--- src/rtl/flash_load_seq.sv ---
// rtl/flash_load_seq.sv - flash erase/load/program/readback sequencer with checksum compare
module flash_load_seq #(
    parameter int          NBYTES     = 448,
    parameter logic [23:0] ERASE_WAIT = 24'd2000000,
    parameter logic [23:0] PRG_WAIT   = 24'd500000,
    parameter logic [15:0] DTACK_TMO  = 16'd1024
) (
    input  logic        FASTCLK,
    input  logic        RST_B,
    input  logic        START,
    input  logic        ABORT,
    input  logic [7:0]  SRC_DATA,
    input  logic        SRC_VLD,
    output logic        SRC_RDY,
    output logic        DEVICE,
    output logic [9:0]  COMMAND,
    output logic        STROBE,
    output logic        WRITE_B,
    output logic [15:0] INDATA,
    input  logic        DTACK_B,
    input  logic [15:0] OUTDATA,
    output logic        BUSY,
    output logic        DONE,
    output logic        ERR,
    output logic [1:0]  ERRCODE,
    output logic [15:0] CHK_WR,
    output logic [15:0] CHK_RD
);

    localparam logic [3:0] S_IDLE   = 4'd0;
    localparam logic [3:0] S_INIT   = 4'd1;
    localparam logic [3:0] S_ERASE  = 4'd2;
    localparam logic [3:0] S_ERWAIT = 4'd3;
    localparam logic [3:0] S_LOAD   = 4'd4;
    localparam logic [3:0] S_PROG   = 4'd5;
    localparam logic [3:0] S_PRWAIT = 4'd6;
    localparam logic [3:0] S_INIT2  = 4'd7;
    localparam logic [3:0] S_READ   = 4'd8;
    localparam logic [3:0] S_CHECK  = 4'd9;

    // Handshake phase inside a command state; HS_SRC/HS_POP only occur in LOAD.
    localparam logic [2:0] HS_NONE = 3'd0;
    localparam logic [2:0] HS_SRC  = 3'd1;
    localparam logic [2:0] HS_POP  = 3'd2;
    localparam logic [2:0] HS_SET  = 3'd3;
    localparam logic [2:0] HS_STB  = 3'd4;
    localparam logic [2:0] HS_REL  = 3'd5;

    localparam logic [9:0]  BYTE_LAST = 10'(NBYTES - 1);
    localparam logic [23:0] ER_LAST   = ERASE_WAIT - 24'd1;
    localparam logic [23:0] PR_LAST   = PRG_WAIT - 24'd1;
    localparam logic [15:0] TMO_LAST  = DTACK_TMO - 16'd1;

    logic [3:0]  state;
    logic [2:0]  hs;
    logic [9:0]  bcnt;
    logic [23:0] wcnt;
    logic [15:0] tcnt;
    logic [7:0]  byte_q;
    logic        abort_pend;
    logic        abort_now;
    logic        ack;
    logic        unused_outdata_hi;

    // Only a clean 0 acknowledges; X/Z fall into the else branches as a 1 would.
    assign ack               = (DTACK_B == 1'b0);
    assign abort_now         = ABORT | abort_pend;
    assign unused_outdata_hi = ^OUTDATA[15:8];

    assign BUSY    = (state != S_IDLE);
    assign STROBE  = (hs == HS_STB);
    assign DEVICE  = (hs == HS_SET) || (hs == HS_STB);
    assign SRC_RDY = (hs == HS_POP);
    assign WRITE_B = (state != S_READ);
    assign INDATA  = (state == S_LOAD) ? {8'h00, byte_q} : 16'h0000;

    always_comb begin
        COMMAND = 10'd0;
        case (state)
            S_ERASE: COMMAND = 10'd5;
            S_LOAD:  COMMAND = 10'd1;
            S_PROG:  COMMAND = 10'd2;
            S_READ:  COMMAND = 10'd6;
            default: COMMAND = 10'd0;
        endcase
    end

    always_ff @(posedge FASTCLK or negedge RST_B) begin
        if (!RST_B) begin
            state      <= S_IDLE;
            hs         <= HS_NONE;
            bcnt       <= 10'd0;
            wcnt       <= 24'd0;
            tcnt       <= 16'd0;
            byte_q     <= 8'h00;
            abort_pend <= 1'b0;
            DONE       <= 1'b0;
            ERR        <= 1'b0;
            ERRCODE    <= 2'b00;
            CHK_WR     <= 16'h0000;
            CHK_RD     <= 16'h0000;
        end else begin
            if (state != S_IDLE && ABORT) begin
                abort_pend <= 1'b1;
            end
            case (state)
                S_IDLE: begin
                    abort_pend <= 1'b0;
                    if (START && !ABORT) begin
                        DONE    <= 1'b0;
                        ERR     <= 1'b0;
                        ERRCODE <= 2'b00;
                        CHK_WR  <= 16'h0000;
                        CHK_RD  <= 16'h0000;
                        bcnt    <= 10'd0;
                        wcnt    <= 24'd0;
                        tcnt    <= 16'd0;
                        state   <= S_INIT;
                        hs      <= HS_SET;
                    end
                end
                S_ERWAIT, S_PRWAIT: begin
                    if (abort_now) begin
                        state <= S_IDLE;
                        hs    <= HS_NONE;
                    end else if (wcnt == ((state == S_ERWAIT) ? ER_LAST : PR_LAST)) begin
                        wcnt  <= 24'd0;
                        state <= (state == S_ERWAIT) ? S_LOAD : S_INIT2;
                        hs    <= (state == S_ERWAIT) ? HS_SRC : HS_SET;
                    end else begin
                        wcnt <= wcnt + 24'd1;
                    end
                end
                S_CHECK: begin
                    state <= S_IDLE;
                    hs    <= HS_NONE;
                    if (!abort_now) begin
                        if (CHK_RD == CHK_WR) begin
                            DONE <= 1'b1;
                        end else begin
                            ERR     <= 1'b1;
                            ERRCODE <= 2'b10;
                        end
                    end
                end
                default: begin
                    case (hs)
                        HS_SRC: begin
                            if (abort_now) begin
                                state <= S_IDLE;
                                hs    <= HS_NONE;
                            end else if (SRC_VLD) begin
                                hs <= HS_POP;
                            end
                        end
                        HS_POP: begin
                            if (SRC_VLD) begin
                                byte_q <= SRC_DATA;
                                CHK_WR <= CHK_WR + {8'h00, SRC_DATA};
                                hs     <= HS_SET;
                            end else begin
                                hs <= HS_SRC;
                            end
                        end
                        HS_SET: begin
                            tcnt <= 16'd0;
                            hs   <= HS_STB;
                        end
                        HS_STB: begin
                            if (ack) begin
                                tcnt <= 16'd0;
                                hs   <= HS_REL;
                                if (state == S_READ) begin
                                    CHK_RD <= CHK_RD + {8'h00, OUTDATA[7:0]};
                                end
                            end else if (tcnt == TMO_LAST) begin
                                ERR     <= 1'b1;
                                ERRCODE <= 2'b01;
                                state   <= S_IDLE;
                                hs      <= HS_NONE;
                            end else begin
                                tcnt <= tcnt + 16'd1;
                            end
                        end
                        HS_REL: begin
                            if (ack) begin
                                if (tcnt == TMO_LAST) begin
                                    ERR     <= 1'b1;
                                    ERRCODE <= 2'b01;
                                    state   <= S_IDLE;
                                    hs      <= HS_NONE;
                                end else begin
                                    tcnt <= tcnt + 16'd1;
                                end
                            end else if (abort_now) begin
                                state <= S_IDLE;
                                hs    <= HS_NONE;
                            end else begin
                                // Handshake finished: pick the next command or wait state.
                                case (state)
                                    S_INIT: begin
                                        state <= S_ERASE;
                                        hs    <= HS_SET;
                                    end
                                    S_ERASE: begin
                                        wcnt  <= 24'd0;
                                        state <= S_ERWAIT;
                                        hs    <= HS_NONE;
                                    end
                                    S_LOAD: begin
                                        if (bcnt == BYTE_LAST) begin
                                            bcnt  <= 10'd0;
                                            state <= S_PROG;
                                            hs    <= HS_SET;
                                        end else begin
                                            bcnt <= bcnt + 10'd1;
                                            hs   <= HS_SRC;
                                        end
                                    end
                                    S_PROG: begin
                                        wcnt  <= 24'd0;
                                        state <= S_PRWAIT;
                                        hs    <= HS_NONE;
                                    end
                                    S_INIT2: begin
                                        bcnt  <= 10'd0;
                                        state <= S_READ;
                                        hs    <= HS_SET;
                                    end
                                    S_READ: begin
                                        if (bcnt == BYTE_LAST) begin
                                            bcnt  <= 10'd0;
                                            state <= S_CHECK;
                                            hs    <= HS_NONE;
                                        end else begin
                                            bcnt <= bcnt + 10'd1;
                                            hs   <= HS_SET;
                                        end
                                    end
                                    default: begin
                                        state <= S_IDLE;
                                        hs    <= HS_NONE;
                                    end
                                endcase
                            end
                        end
                        default: begin
                            state <= S_IDLE;
                            hs    <= HS_NONE;
                        end
                    endcase
                end
            endcase
        end
    end

endmodule

--- config.mk ---
export PLATFORM = asap7
export DESIGN_NAME = flash_load_seq
export DESIGN_NICKNAME = d
export VERILOG_FILES = /design/src/rtl/flash_load_seq.sv
export SDC_FILE = /design/constraint.sdc
export NUM_CORES = 1
export LEC_CHECK = 0
export BUFFER_PORTS_ARGS = -buffer_cell BUFx2_ASAP7_75t_R
export CORE_ASPECT_RATIO = 0.8
export CORE_MARGIN = 1.5
export CORE_UTILIZATION = 45
export CORNER = WC
export CTS_CLUSTER_DIAMETER = 10
export CTS_CLUSTER_SIZE = 24
export DETAILED_ROUTE_END_ITERATION = 7
export GPL_ROUTABILITY_DRIVEN = 0
export HOLD_SLACK_MARGIN = 6.0
export PLACE_DENSITY = 0.76
export SKIP_CTS_REPAIR_TIMING = 1
export SLEW_MARGIN = 20
export SYNTH_ARGS = -nofsm -noshare
export SYNTH_HDL_FRONTEND = slang
export SYNTH_SLANG_ARGS = --single-unit
--- constraint.sdc ---
# times in ps, capacitances in fF
create_clock -name FASTCLK -period 850 [get_ports FASTCLK]
set_clock_uncertainty 5 [all_clocks]
set_input_delay 85 -clock FASTCLK [delete_from_list [all_inputs] [get_ports FASTCLK]]
set_output_delay 85 -clock FASTCLK [all_outputs]
set_load 5 [all_outputs]
--- asap7_excerpts/config.mk ---
# Excerpt of asap7/config.mk
# The design's config.mk overrides what is set with ?=.
export DONT_USE_CELLS          = *x1p*_ASAP7* *xp*_ASAP7*
export DONT_USE_CELLS          += SDF* ICG*
export IO_PLACER_H             ?= M4
export IO_PLACER_V             ?= M5
export PLACE_DENSITY ?= 0.60
export MIN_ROUTING_LAYER       ?= M2
export MIN_CLK_ROUTING_LAYER   ?= M4
export MAX_ROUTING_LAYER       ?= M7
--- asap7_excerpts/tech.lef ---
# Excerpt of asap7/lef/asap7_tech_1x_201209.lef
LAYER M2
  TYPE ROUTING ;
  DIRECTION HORIZONTAL ;
  WIDTH 0.018 ;
  PITCH 0.045 0.036 ;
END M2
LAYER M3
  TYPE ROUTING ;
  DIRECTION VERTICAL ;
  PITCH 0.036 ;
  WIDTH 0.018 ;
END M3
LAYER M4
  TYPE ROUTING ;
  DIRECTION HORIZONTAL ;
  PITCH 0.048 ;
  WIDTH 0.024 ;
END M4
LAYER M5
  TYPE ROUTING ;
  DIRECTION VERTICAL ;
  PITCH 0.048 ;
  WIDTH 0.024 ;
END M5
LAYER M6
  TYPE ROUTING ;
  DIRECTION HORIZONTAL ;
  PITCH 0.064 ;
  WIDTH 0.032 ;
END M6
LAYER M7
  TYPE ROUTING ;
  DIRECTION VERTICAL ;
  PITCH 0.064 ;
  WIDTH 0.032 ;
  TYPE ROUTING ;
  DIRECTION VERTICAL ;
END M7
# Excerpt of asap7/lef/asap7sc7p5t_28_R_1x_220121a.lef
SITE asap7sc7p5t
  CLASS CORE ;
  SIZE 0.054 BY 0.270 ;
END asap7sc7p5t
--- asap7_excerpts/setRC.tcl ---
# Excerpt of asap7/setRC.tcl
# kohm/um and fF/um, for estimates until the routed wires are extracted.
set_layer_rc -layer M2 -resistance 4.62311E-02 -capacitance 1.84542E-01
set_layer_rc -layer M3 -resistance 3.63251E-02 -capacitance 1.53955E-01
set_layer_rc -layer M4 -resistance 2.03083E-02 -capacitance 1.89434E-01
set_layer_rc -layer M5 -resistance 1.93005E-02 -capacitance 1.71593E-01
set_layer_rc -layer M6 -resistance 1.18619E-02 -capacitance 1.76146E-01
set_layer_rc -layer M7 -resistance 1.25311E-02 -capacitance 1.47030E-01
set_wire_rc -signal -resistance 3.23151E-02 -capacitance 1.73323E-01
set_wire_rc -clock -resistance 5.13971E-02 -capacitance 1.44549E-01
--- asap7_excerpts/cells.lib ---
/* Excerpt of the cell library that the flow read, with its values unchanged. It holds, for a
   selection of cell families, the type with the most total area after synthesis (run 1). It also
   covers part of the worst setup path after layout (run 1). Some of that path's arcs have their
   delay table, with only the index points near the path's slews and loads. Of an arc's conditions,
   only those that set its delay on the path are kept. Further tables are examples, with their first
   few index points only. All files have the units and conditions of the first. Other cells,
   attributes and tables are omitted. */
/* asap7/lib/NLDM/asap7sc7p5t_AO_RVT_SS_nldm_211120.lib.gz */
library (asap7sc7p5t_AO_RVT_SS_nldm_211120) {
  delay_model : table_lookup;
  capacitive_load_unit (1,ff);
  leakage_power_unit : "1pW";
  time_unit : "1ps";
  voltage_unit : "1V";
  nom_temperature : 100;
  nom_voltage : 0.63;
  operating_conditions (PVT_0P63V_100C) {
    process : 1;
    temperature : 100;
    voltage : 0.63;
  }
  lu_table_template (delay_template_7x7_x1) {
    variable_1 : input_net_transition;
    variable_2 : total_output_net_capacitance;
  }
  cell (AO21x1_ASAP7_75t_R) {
    area : 0.08748;
    leakage_power () {
      value : 1595.57;
    }
    pin (Y) {
      direction : output;
      function : "(A1 * A2) + (B)";
    }
    pin (A1) {
      direction : input;
      capacitance : 0.514506;
      rise_capacitance : 0.514506;
      fall_capacitance : 0.50706;
    }
    pin (A2) {
      direction : input;
      capacitance : 0.528252;
      rise_capacitance : 0.528014;
      fall_capacitance : 0.528252;
    }
    pin (B) {
      direction : input;
      capacitance : 0.529141;
      rise_capacitance : 0.525341;
      fall_capacitance : 0.529141;
    }
  }
  cell (AOI21x1_ASAP7_75t_R) {
    area : 0.11664;
    pin (Y) {
      direction : output;
      function : "(!A1 * !B) + (!A2 * !B)";
      timing () {
        related_pin : "A1";
        timing_sense : negative_unate;
        timing_type : combinational;
        cell_rise (delay_template_7x7_x1) {
          index_1 ("40, 80");
          index_2 ("0.36, 0.72");
          values ( \
            "18.338, 21.5428", \
            "22.2582, 26.2221" \
          );
        }
      }
    }
    pin (A1) {
      direction : input;
      capacitance : 1.02945;
      rise_capacitance : 1.02081;
      fall_capacitance : 1.02945;
    }
    pin (A2) {
      direction : input;
      capacitance : 0.885352;
      rise_capacitance : 0.885352;
      fall_capacitance : 0.883103;
    }
    pin (B) {
      direction : input;
      capacitance : 1.06635;
      rise_capacitance : 1.06635;
      fall_capacitance : 1.06424;
    }
  }
}
/* asap7/lib/NLDM/asap7sc7p5t_INVBUF_RVT_SS_nldm_220122.lib.gz */
library (asap7sc7p5t_INVBUF_RVT_SS_nldm_211120) {
  lu_table_template (delay_template_7x7_x1) {
    variable_1 : input_net_transition;
    variable_2 : total_output_net_capacitance;
  }
  cell (BUFx2_ASAP7_75t_R) {
    area : 0.0729;
    pin (Y) {
      direction : output;
      function : "A";
      timing () {
        related_pin : "A";
        timing_sense : positive_unate;
        timing_type : combinational;
        cell_rise (delay_template_7x7_x1) {
          index_1 ("40, 80");
          index_2 ("11.52, 23.04");
          values ( \
            "70.2806, 107.291", \
            "80.8792, 117.768" \
          );
        }
      }
    }
    pin (A) {
      direction : input;
      capacitance : 0.5065;
      rise_capacitance : 0.5065;
      fall_capacitance : 0.506375;
    }
  }
}
/* asap7/lib/NLDM/asap7sc7p5t_OA_RVT_SS_nldm_211120.lib.gz */
library (asap7sc7p5t_OA_RVT_SS_nldm_211120) {
  cell (OAI21x1_ASAP7_75t_R) {
    area : 0.11664;
    leakage_power () {
      value : 1909.21;
    }
    pin (Y) {
      direction : output;
      function : "(!A1 * !A2) + (!B)";
    }
    pin (A1) {
      direction : input;
      capacitance : 1.02824;
      rise_capacitance : 1.02824;
      fall_capacitance : 1.01848;
    }
    pin (A2) {
      direction : input;
      capacitance : 0.874367;
      rise_capacitance : 0.874367;
      fall_capacitance : 0.872499;
    }
    pin (B) {
      direction : input;
      capacitance : 1.16756;
      rise_capacitance : 1.16664;
      fall_capacitance : 1.16756;
    }
  }
}
/* asap7/lib/NLDM/asap7sc7p5t_SEQ_RVT_SS_nldm_220123.lib */
library (asap7sc7p5t_SEQ_RVT_SS_nldm_220123) {
  power_lut_template (passive_power_template_7x1) {
    variable_1 : input_transition_time;
  }
  cell (DFFASRHQNx1_ASAP7_75t_R) {
    area : 0.37908;
    leakage_power () {
      value : 4004.39;
    }
    pin (QN) {
      direction : output;
      function : "IQN";
    }
    pin (CLK) {
      direction : input;
      capacitance : 0.433982;
      rise_capacitance : 0.433982;
      fall_capacitance : 0.433396;
      internal_power () {
        when : "(!D * !RESETN * !SETN * !QN)";
        rise_power (passive_power_template_7x1) {
          index_1 ("5, 10, 20");
          values ( \
            "0.212268, 0.210696, 0.208206" \
          );
        }
      }
    }
    pin (D) {
      direction : input;
      capacitance : 0.527811;
      rise_capacitance : 0.527811;
      fall_capacitance : 0.521693;
    }
    pin (RESETN) {
      direction : input;
      capacitance : 0.704025;
      rise_capacitance : 0.704025;
      fall_capacitance : 0.701066;
    }
    pin (SETN) {
      direction : input;
      capacitance : 1.02641;
      rise_capacitance : 1.02641;
      fall_capacitance : 1.0259;
    }
    ff (IQN,IQNN) {
      clear : "!SETN";
      clocked_on : "CLK";
      next_state : "!D";
      preset : "!RESETN";
    }
  }
}
/* asap7/lib/NLDM/asap7sc7p5t_SIMPLE_RVT_SS_nldm_211120.lib.gz */
library (asap7sc7p5t_SIMPLE_RVT_SS_nldm_211120) {
  lu_table_template (delay_template_7x7_x1) {
    variable_1 : input_net_transition;
    variable_2 : total_output_net_capacitance;
  }
  cell (AND3x2_ASAP7_75t_R) {
    area : 0.10206;
    pin (Y) {
      direction : output;
      function : "(A * B * C)";
      timing () {
        related_pin : "B";
        timing_sense : positive_unate;
        timing_type : combinational;
        cell_rise (delay_template_7x7_x1) {
          index_1 ("10, 20, 40");
          index_2 ("1.44, 2.88, 5.76");
          values ( \
            "41.8986, 48.5361, 59.5982", \
            "44.3082, 50.9473, 62.0033", \
            "49.2692, 55.7519, 66.7686" \
          );
        }
      }
    }
    pin (A) {
      direction : input;
      capacitance : 0.548068;
      rise_capacitance : 0.547896;
      fall_capacitance : 0.548068;
    }
    pin (B) {
      direction : input;
      capacitance : 0.509482;
      rise_capacitance : 0.509482;
      fall_capacitance : 0.499963;
    }
    pin (C) {
      direction : input;
      capacitance : 0.542222;
      rise_capacitance : 0.542222;
      fall_capacitance : 0.531635;
    }
  }
  cell (OR3x1_ASAP7_75t_R) {
    area : 0.08748;
    pin (Y) {
      direction : output;
      function : "(A) + (B) + (C)";
      timing () {
        related_pin : "C";
        timing_sense : positive_unate;
        timing_type : combinational;
        cell_fall (delay_template_7x7_x1) {
          index_1 ("10, 20, 40");
          index_2 ("1.44, 2.88, 5.76, 11.52");
          values ( \
            "49.8127, 58.8612, 74.3498, 102.966", \
            "51.8108, 60.8392, 76.32, 104.954", \
            "55.4759, 64.4735, 79.9924, 108.598" \
          );
        }
      }
    }
    pin (A) {
      direction : input;
      capacitance : 0.549179;
      rise_capacitance : 0.549179;
      fall_capacitance : 0.548439;
    }
    pin (B) {
      direction : input;
      capacitance : 0.510903;
      rise_capacitance : 0.504309;
      fall_capacitance : 0.510903;
    }
    pin (C) {
      direction : input;
      capacitance : 0.511424;
      rise_capacitance : 0.50249;
      fall_capacitance : 0.511424;
    }
  }
  cell (XNOR2x2_ASAP7_75t_R) {
    area : 0.16038;
    pin (Y) {
      direction : output;
      function : "(A * B) + (!A * !B)";
      timing () {
        related_pin : "A";
        timing_sense : negative_unate;
        timing_type : combinational;
        when : "!B";
        cell_fall (delay_template_7x7_x1) {
          index_1 ("80, 160");
          index_2 ("2.88, 5.76, 11.52");
          values ( \
            "76.5282, 85.5282, 100.951", \
            "89.4026, 98.4174, 113.812" \
          );
        }
      }
    }
    pin (A) {
      direction : input;
      capacitance : 0.902191;
      rise_capacitance : 0.901377;
      fall_capacitance : 0.902191;
    }
    pin (B) {
      direction : input;
      capacitance : 0.858791;
      rise_capacitance : 0.858791;
      fall_capacitance : 0.773648;
    }
  }
}
### The excerpt's cells in the synthesized netlist (run 1)

Cells by type
* DFFASRHQNx1: count 102, area 38.666 um2
* AO21x1: count 57, area 4.986 um2
* OAI21x1: count 38, area 4.432 um2
* OR3x1: count 48, area 4.199 um2
* XNOR2x2: count 22, area 3.528 um2
* BUFx2: count 46, area 3.353 um2
* AOI21x1: count 19, area 2.216 um2
* AND3x2: count 2, area 0.204 um2
* other types (37): count 454, area 44.571 um2
* all cells: count 788, area 106.157 um2

### Slew, load and delay along the final worst setup path (run 1)

Loads are pin plus wire capacitance. Wire resistance can move a delay away from a plain table lookup.

* kind: register to register
* clock arrival at the launching flip-flop: 100.0 ps

Arcs
* DFFASRHQNx1: arc CLK -> QN, edges rise -> rise, input wire delay 0.0 ps, input slew 47.4 ps, fanout 2, load capacitance 1.39 fF, cell delay 97.4 ps
* BUFx2: arc A -> Y, edges rise -> rise, input wire delay 0.1 ps, input slew 40.5 ps, fanout 19, load capacitance 13.72 fF, cell delay 75.7 ps
* XNOR2x2: arc A -> Y, edges rise -> fall, input wire delay 3.6 ps, input slew 109.2 ps, fanout 3, load capacitance 3.07 fF, cell delay 81.7 ps
* OR3x1: arc C -> Y, edges fall -> fall, input wire delay 0.2 ps, input slew 28.3 ps, fanout 5, load capacitance 4.26 fF, cell delay 69.5 ps
* AOI21x1: arc A1 -> Y, edges fall -> rise, input wire delay 0.7 ps, input slew 56.9 ps, fanout 1, load capacitance 0.60 fF, cell delay 22.4 ps
* OR3x1: arc C -> Y, edges rise -> rise, input wire delay 0.0 ps, input slew 28.1 ps, fanout 13, load capacitance 9.04 fF, cell delay 81.0 ps
* OR3x1: arc A -> Y, edges rise -> rise, input wire delay 3.5 ps, input slew 140.6 ps, fanout 9, load capacitance 8.86 fF, cell delay 97.0 ps
* OR3x1: arc B -> Y, edges rise -> rise, input wire delay 1.0 ps, input slew 137.1 ps, fanout 2, load capacitance 1.78 fF, cell delay 53.9 ps
* AND3x2: arc B -> Y, edges rise -> rise, input wire delay 0.2 ps, input slew 32.8 ps, fanout 1, load capacitance 0.69 fF, cell delay 44.1 ps

* data arrival time: 731.9 ps
* required time: 918.7 ps
* slack: 186.8 ps

==> flow_summary.yaml, run 1 <==
logic_synthesis:
  synth_top_area_share: 0.3642
  ys_seq_elements: 102
  netlist_instances: 788
  seq_area_frac_synth: 0.3642
  netlist_top_cells_area: "DFFASRHQNx1 36%, AO21x1 4.7%, OAI21x1 4.2%"
  yosysUniqueCellTypes: 45
  synthFlopType: "DFFASRHQNx1"
  syn_avg_cell_area_sq_um: 0.1347
  synth.cell_area_sq_um: 106.2
  synthArstFlopShare: 1.000
  synth_top_cell_by_area: "DFFASRHQNx1"
  yosysWarnings: 1
floorplanning:
  fp.dieW_um: 20.17
  ios: 97
  row_count: 50
  coreArea_sq_um: 231.1
  initial_core_util: 0.4594
  chipHeight_um: 16.74
  die_area_sq_um: 337.6
cts:
  clk_pin_slew_ps: 48
  cts_tree: "built"
  clockBufferDepth: 2
  numCtsBuffers: 9
  insertion_delay_ps: 102
  htreeDepth: 3
  cts_num_sinks: 102
  clockRootBuffer: "BUFx4"
cells_and_area:
  n_antenna_cell: 0
  drive_gt1_frac: 0.2851
  syn_to_final_growth_pct: 11.18
  num-fill-cells: 1169
  layout.area.seq_sq_um: 38.67
  final_cells: 1047
  fin_util: 0.5107
  multi_input_area_sq_um: 60.04
  final_nets: 974
hold_path:
  holdPathStages: 2
  min_path_type: "input port to register"
place:
  hpwl_mm: 1.689
  dp_cells: 1030
  port_buffers: 73
critical_path:
  crit_chain: "BUFx2 -> XNOR2x2 -> OR3x1 -> AOI21x1 -> OR3x1 -> OR3x1 -> OR3x1 -> AND3x2"
  worst-path-stages: 8
  critPathMostFrequentCell: "OR3x1"
  crit_family: "simple AND/OR/NAND/NOR gates"
  worst-path-buf-inv: 1
  worstSetupEndpoint: "wcnt[15]$_DFFE_PN0P_"
  r2r-end: "wcnt[15]$_DFFE_PN0P_"
  r2r_start: "state[0]$_DFFE_PN0P_"
  reg2reg_slack_ps: 187
  arrival_ps: 732
  max_stage_delay_ps: 97
  crit_path_max_fanout: 19
  crit_path_end_kind: "register"
  crit_type: "register to register"
  rr_worst_depth: 8
  required_ps: 919
  cp-start-kind: "register"
  crit_start: "state[0]$_DFFE_PN0P_"
  crit_path_top_delay_cell: "DFFASRHQNx1"
drt:
  vias: 7963
  ant_nets: 0
  drt-pass1-iter-count: 4
  drc: 0
  wire_per_inst_um: 2.117
  wirelength_mm: 2.217
  via_per_inst: 7.606
  drt_iter0_markers: 202
  wl_m3_mm: 1.008
  dr_wl_m4_um: 238
  drt-m2-wl_um: 899
sta:
  maxSlewHeadroom: 0.2565
  period_needed_ps: 663.2
  rsz0062_at_grt: "false"
  finalSetupViolations: 0
  tns_ps: 0
  tightest_slew_ps: 237.9
  hold_viol_final: 0
  fmax_mhz: 1508
  drv_slew: 0
  min_period_over_period: 0.7802
run_status:
  status: "completed"
run:
  drv_cap: 0
power:
  ir_drop_mv: 1.347
  power.density_mw_per_mm2: 3323
  leakage_uw: 1.269
global_route:
  grt-ovfl-total: 0
  track_usage: 0.07865
  grt_pass1_wl_mm: 3.526
  grt_pass1_vias: 7003
  grt_max_degree: 67
==> per-layer routing <==
layer | part of all wire | vias up | global-route usage
M7 | 0 | - | 0
M1 | - | 2955 | -
M5 | 0.032 | 0 | 0.01893
M2 | 0.41 | 4428 | 0.2013
M6 | 0 | 0 | 0
M4 | 0.11 | 73 | 0.02227
M3 | 0.45 | 507 | 0.1431
==> Yosys cell counts (2+ instances only) <==
| cell type | n |
|---|---|
| BUFx3 | 5 |
| BUFx2 | 46 |
| AND2x2 | 36 |
| AO32x1 | 12 |
| XOR2x2 | 26 |
| AO31x2 | 2 |
| AND3x1 | 48 |
| OA21x2 | 23 |
| AOI221x1 | 2 |
| NAND2x1 | 29 |
| INVx1 | 77 |
| AND5x1 | 3 |
| FAx1 | 2 |
| NOR3x1 | 5 |
| NAND3x1 | 6 |
| AOI21x1 | 19 |
| AO211x2 | 2 |
| AND4x1 | 19 |
| MAJx2 | 8 |
| OR5x1 | 5 |
| AO22x1 | 15 |
| OA211x2 | 14 |
| AO21x1 | 57 |
| OR3x1 | 48 |
| DFFASRHQNx1 | 102 |
| OR4x2 | 10 |
| OR2x2 | 23 |
| OR4x1 | 23 |
| XNOR2x2 | 22 |
| NOR2x1 | 35 |
| AO221x1 | 7 |
| OAI22x1 | 5 |
| AOI22x1 | 2 |
| OAI21x1 | 38 |
| AND3x2 | 2 |
==> worst min-delay path by stage <==
stage	from	endpoint
floorplan	RST_B	CHK_RD[0]$_DFFE_PN0P_
global placement	wcnt[3]$_DFFE_PN0P_	wcnt[3]$_DFFE_PN0P_
detailed placement	wcnt[3]$_DFFE_PN0P_	wcnt[3]$_DFFE_PN0P_
CTS	RST_B	tcnt[11]$_DFFE_PN0P_
global route	SRC_DATA[6]	byte_q[6]$_DFFE_PN0P_
finish	SRC_DATA[0]	byte_q[0]$_DFFE_PN0P_
==> through the flow <==
step / setup WS, ps / hold WS, ps / power, uW / instance area [sq um]
floorplan: 255.7 / 51.75 / 301.7 / 111.2
global placement: 212.8 / 79.62 / 328.6 / 116.0
detailed placement: 204.9 / 80.38 / 329.5 / 116.0
CTS: 197.0 / -3.735 / 392.5 / 118.0
global route: 171.6 / 6.388 / 408.8 / 118.0
finish: 186.8 / 11.74 / 392.3 / 118.0
==> kinds of logic (layout without fill, tap and decap cells) <==
logic type	after synthesis	count (layout)	share of synthesized area
simple gates	295	295	0.2633
compound gates	201	201	0.2160
xor+xnor	48	48	0.07252
flops	102	102	0.3642
buf+inv	130	174	0.06936
fa+ha+maj	10	10	0.01373
other cells	2	117	0.0008241
==> power breakdown <==
group | switching [uW] | internal (uW)
registers | 21.8 | 99.1
logic | 118 | 88.3
clock network | 37.9 | 25.5
==> cells in the final DEF (no fill, tap or decap), drive strengths merged, types with 3 or more instances in the layout <==
cell type / instances
INV: 80
NOR3: 5
AO22: 15
BUF: 93
OAI21: 38
AO21: 57
XNOR2: 22
OR3: 48
DFFASRHQN: 102
AND5: 3
XOR2: 26
TIEHI: 102
AND3: 50
AND4: 19
OR4: 33
AOI21: 19
MAJ: 8
OAI22: 5
NOR2: 35
AO221: 7
NAND3: 6
NAND2: 29
AND2: 37
OR5: 5
TIELO: 15
AO32: 12
OR2: 25
OA211: 14
OA21: 23
==> sequential cells by signal, indices dropped and copies added (netlist names) <==
| name | flops |
|---|---|
| CHK_RD | 16 |
| tcnt | 16 |
| byte_q | 8 |
| CHK_WR | 16 |
| abort_pend | 1 |
| ERRCODE | 2 |
| bcnt | 10 |
| DONE | 1 |
| wcnt | 24 |
| state | 4 |
| hs | 3 |
| ERR | 1 |
==> final cells by class <==
cell class	count	area share
Multi-Input combinational cell	554	0.5087
Sequential cell	102	0.3276
Timing Repair Buffer	80	0.05003
Tie cell	117	0.04336
Inverter	78	0.02903
Tap cell	100	0.02471
Clock buffer	13	0.01223
Clock inverter	3	0.004324
(Power assumes the default switching activity.)
==> inputs of run 2 (changes only) <==
Clock period 850 ps to 695 ps, I/O delays scaled along.
==> run 2 against run 1 <==
Effect of this change: flip-flop and latch count stayed put; global-route usage rose by 0.14 points; power rose by 23%; maximum frequency increased by 4.0%; clock power increased by 22%; count of clock-buffer cells in the layout did not move; sequential share of layout area down 0.21 points; non-clock buffer count up 13; highest routed layer unchanged.
==> flow_summary.yaml, run 2 (same netlist as run 1, synthesis figures left out) <==
sta:
  hold_viol_final: 0
  tns_ps: 0
  holdWs_ps: 13.38
  finalSetupViolations: 0
  finalWorstSetupSlack_ps: 57.15
  tightest_slew_ps: 236.2
  period_needed_ps: 637.8
  maxSlewHeadroom: 0.2617
  min_period_over_period: 0.9178
  rsz0062_at_grt: "false"
  fmax_mhz: 1568
  drv_slew: 0
global_route:
  grt_pass1_vias: 7060
  grt_max_degree: 56
  grt_pass1_wl_mm: 3.571
  grt-ovfl-total: 0
  track_usage: 0.08007
place:
  port_buffers: 73
  hpwl_mm: 1.737
  post-place-ws_ps: 71.39
hold_path:
  min_path_type: "input port to async pin"
critical_path:
  r2r_start: "state[2]$_DFFE_PN0P_"
  required_ps: 762
  worst-path-buf-inv: 1
  max_stage_delay_ps: 142
  crit_path_top_delay_cell: "DFFASRHQNx1"
  crit_start: "state[2]$_DFFE_PN0P_"
  arrival_ps: 705
  crit_path_max_fanout: 9
  crit_chain: "AND4x1 -> BUFx2 -> OAI21x1 -> AND4x1 -> OR2x2 -> AND4x1 -> XNOR2x2 -> AND2x2"
  crit_path_end_kind: "register"
  reg2reg_slack_ps: 57
  critPathMostFrequentCell: "AND4x1"
  crit_type: "register to register"
  cp-start-kind: "register"
  crit_family: "simple AND/OR/NAND/NOR gates"
cells_and_area:
  drive_gt1_frac: 0.2948
  syn_to_final_growth_pct: 11.89
  fin_util: 0.5140
  final_nets: 987
  num-fill-cells: 1202
  top_register: "wcnt"
  n_antenna_cell: 0
  most-common-layout-cells: "102 x DFFASRHQNx1, 102 x TIEHIx1, 92 x BUFx2"
  largest_reg_flops: 24
drt:
  drc: 0
  drt_iter0_markers: 232
  drt-pass1-iter-count: 4
  wirelength_mm: 2.269
  ant_nets: 0
  drt-m2-wl_um: 888
  dr_wl_m4_um: 260
  via_per_inst: 7.658
  wire_per_inst_um: 2.141
  vias: 8117
  wl_m3_mm: 1.058
floorplanning:
  coreArea_sq_um: 231.1
  chipHeight_um: 16.74
  ios: 97
  row_count: 50
  die_area_sq_um: 337.6
  fp.dieW_um: 20.17
  initial_core_util: 0.4594
power:
  intPower_uw: 261.3
  netSwitchingPower_uw: 219.1
  p_comb_frac: 0.531
  p_total_uw: 481.7
  power.density_mw_per_mm2: 4056
  clockPowerShare: 0.161
  power_switching_share: 0.4548
  seqPwrFrac: 0.308
  leakage_uw: 1.285
  ir_drop_mv: 1.403
cts:
  cts_num_sinks: 102
  insertion_delay_ps: 100
  clockBufferDepth: 2
  numCtsBuffers: 9
  clk_pin_slew_ps: 45
  cts_tree: "built"
  htreeDepth: 3
  clockRootBuffer: "BUFx4"
run:
  drv_cap: 0
run_status:
  status: "completed"
==> run 2: changes by cell type in the layout (fill, tap and decap cells not counted) <==
cell,change
BUFx2,+12
INVx8,+1
INVx3,+1
CKINVDCx5p33,-1
INVx5,-1
BUFx3,+1
==> run 2: final timing paths <==
check,to,depth (start not counted)
min in group FASTCLK,CHK_RD[1]$_DFFE_PN0P_,3
worst min-delay path,tcnt[11]$_DFFE_PN0P_,2
worst max register to register,CHK_WR[10]$_DFFE_PN0P_,8
worst max-delay path,CHK_WR[10]$_DFFE_PN0P_,8
worst min register to register,wcnt[3]$_DFFE_PN0P_,1
max in group asynchronous,byte_q[1]$_DFFE_PN0P_,3
==> run 2: worst reg2reg max path, delay by kind of cell, from the launching register on <==
kind	cells	stage delay [ps]
AOI/OAI and AO/OA	1	27
xor gates and xnor gates	1	43
buffers and inverters	1	65
DFF	1	142
and+or+nand+nor	5	330
==> run 2: layout make-up <==
| class | instances | area (sq um) | area share |
|---|---|---|---|
| well taps | 100 | 2.916 | 0.02455 |
| flip-flops and latches | 102 | 38.67 | 0.3255 |
| multi-input cells | 554 | 60.04 | 0.5055 |
| tie cells | 117 | 5.118 | 0.04308 |
| repair buffers | 93 | 6.867 | 0.05781 |
| clock inverters | 3 | 0.3062 | 0.002578 |
| inverters | 78 | 3.426 | 0.02885 |
| clock buffers | 13 | 1.443 | 0.01215 |
==> run 2: power by group through the flow <==
| stage | sequential, uW | clock (uW) | combinational (uW) |
|---|---|---|---|
| global route | 151 | 82.4 | 268 |
| detailed placement | 151 | 0 | 253 |
| floorplan | 144 | 0 | 225 |
| finish | 149 | 77.6 | 256 |
| CTS | 148 | 78.5 | 254 |
| global placement | 151 | 0 | 251 |
==> run 2: per-layer routing <==
layer | global-route usage | part of all wire | vias up
M6 | 0 | 0 | 0
M7 | 0 | 0 | -
M1 | - | - | 2981
M4 | 0.01884 | 0.11 | 71
M5 | 0.01701 | 0.027 | 0
M3 | 0.1495 | 0.47 | 584
M2 | 0.2059 | 0.39 | 4481
==> run 2: stage by stage <==
step,area (sq um),cells
detailed placement,116.3,1034
finish,118.8,1060
global placement,116.3,1034
global route,118.8,1060
floorplan,111.2,903
CTS,118.1,1050
==> inputs of run 3 (changes only) <==
Settings changed: CORE_MARGIN 1.5 to 1.
==> run 3 against run 2 <==
Effect of this change: global-route usage is 0.90 points higher; maximum frequency is 1.1% lower; sequential share of layout area is 0.16 points lower; critical path depth stayed put; clock power is 12% higher; critical path type unchanged; worst hold slack better by 4.1 ps; final area is 0.49% higher; largest power group unchanged; register-to-register slack worse by 7 ps; via count is 0.32% lower.
==> flow_summary.yaml, run 3 (same netlist as run 1, synthesis figures left out) <==
cells_and_area:
  syn_to_final_growth_pct: 12.44
  num-fill-cells: 1222
  finish.instance_area_sq_um: 119.4
  drive_gt1_frac: 0.2948
  n_antenna_cell: 0
  final_nets: 987
  multi_input_area_sq_um: 60.04
  top_register: "wcnt"
  largest_reg_flops: 24
  most-common-layout-cells: "102 x DFFASRHQNx1, 102 x TIEHIx1, 90 x BUFx2"
  layout.area.seq_sq_um: 38.67
critical_path:
  worst-path-buf-inv: 1
  crit_path_max_fanout: 9
  max_stage_delay_ps: 140
  critPathMostFrequentCell: "AND4x1"
  crit_chain: "AND4x1 -> BUFx2 -> OAI21x1 -> AND4x1 -> OR2x2 -> AND4x1 -> XNOR2x2 -> AND2x2"
  crit_path_end_kind: "register"
  arrival_ps: 710
  required_ps: 760
  crit_path_top_delay_cell: "DFFASRHQNx1"
  crit_type: "register to register"
  cp-start-kind: "register"
  crit_family: "simple AND/OR/NAND/NOR gates"
floorplanning:
  coreArea_sq_um: 231.1
  initial_core_util: 0.4594
  chipHeight_um: 15.74
  ios: 97
  die_area_sq_um: 301.7
  fp.dieW_um: 19.17
  row_count: 50
global_route:
  top_usage_layer: "M2"
  grt_pass1_vias: 7039
  grt_pass1_wl_mm: 3.508
  grt_util_m2: 0.2336
  track_usage: 0.08906
  use_m4: 0.02474
  m3_usage: 0.1613
  grt-ovfl-total: 0
  grt_max_degree: 57
place:
  hpwl_mm: 1.685
  port_buffers: 73
  place_area_sq_um: 116.4
drt:
  wire_per_inst_um: 2.083
  dr_wl_m4_um: 280
  drc: 0
  wl_m3_mm: 1.008
  drt-pass1-iter-count: 3
  drt-m2-wl_um: 859
  wirelength_mm: 2.208
  ant_nets: 0
  via_per_inst: 7.633
  vias: 8091
  drt_iter0_markers: 299
cts:
  clockRootBuffer: "BUFx4"
  htreeDepth: 3
  cts_tree: "built"
  cts_num_sinks: 102
  insertion_delay_ps: 99
  clockBufferDepth: 2
  clk_pin_slew_ps: 45
  numCtsBuffers: 9
sta:
  rsz0062_at_grt: "false"
  finalSetupViolations: 0
  period_needed_ps: 645.1
  min_period_over_period: 0.9282
  drv_slew: 0
  maxSlewHeadroom: 0.2754
  holdWs_ps: 17.51
  fmax_mhz: 1550
  hold_viol_final: 0
  tns_ps: 0
  tightest_slew_ps: 231.9
hold_path:
  min_path_type: "input port to register"
power:
  leakage_uw: 1.294
  power.density_mw_per_mm2: 4112
  ir_drop_mv: 1.647
run:
  drv_cap: 0
run_status:
  status: "completed"
run 3: changes by cell type in the layout (fill, tap and decap cells not counted):
cell / delta
BUFx10: +1
BUFx2: -2
BUFx3: -1
BUFx6f: +1
BUFx8: +2
CKINVDCx5p33: +1
INVx3: -1
INVx4: -1
INVx5: +1
INVx8: -1
run 3: stage by stage:
step                      setup slack (ps)  instances  utilization  power (uW)
after global routing                 37.24       1060       0.5165       510.8
final                                49.92       1060       0.5165       490.8
after floorplan                      100.7        903            -       368.8
after detailed placement             67.29       1034       0.5035       404.1
after CTS                            58.36       1050       0.5134       490.2
after global placement               70.06       1034       0.5035       402.4
run 3: cell type report:
| cell class | instances | share of cell area |
|---|---|---|
| Timing Repair Buffer | 93 | 0.05802 |
| Tap cell | 100 | 0.02443 |
| Tie cell | 117 | 0.04287 |
| Inverter | 78 | 0.02870 |
| Clock buffer | 14 | 0.01551 |
| Multi-Input combinational cell | 554 | 0.5030 |
| Sequential cell | 102 | 0.3239 |
| Clock inverter | 2 | 0.003542 |
run 3: where the power goes:
group          switching, uW  internal, uW
registers               25.7           121
clock network           46.0          40.7
logic                    146           109
run 3: metal layers:
layer  vias to the layer above  part of all wire
M4                          68              0.13
M5                           0             0.027
M1                        2981                 -
M3                         546              0.46
M7                           -                 0
M2                        4496              0.39
M6                           0                 0
run 3: worst paths after layout:
| check | startpoint | to | slack (ps) | depth (start not counted) |
|---|---|---|---|---|
| worst max-delay path | state[2]$_DFFE_PN0P_ | CHK_WR[10]$_DFFE_PN0P_ | 50 | 8 |
| worst min-delay path | OUTDATA[1] | CHK_RD[1]$_DFFE_PN0P_ | 18 | 3 |
| worst max register to register | state[2]$_DFFE_PN0P_ | CHK_WR[10]$_DFFE_PN0P_ | 50 | 8 |
| worst min register to register | wcnt[3]$_DFFE_PN0P_ | wcnt[3]$_DFFE_PN0P_ | 80 | 1 |
| max in group asynchronous | RST_B | byte_q[7]$_DFFE_PN0P_ | 484 | 3 |
| min in group asynchronous | RST_B | tcnt[12]$_DFFE_PN0P_ | 21 | 2 |
run 3: worst min-delay path: stages:
cell	delay, ps
BUFx2	29
FAx1	33
OAI22x1	18
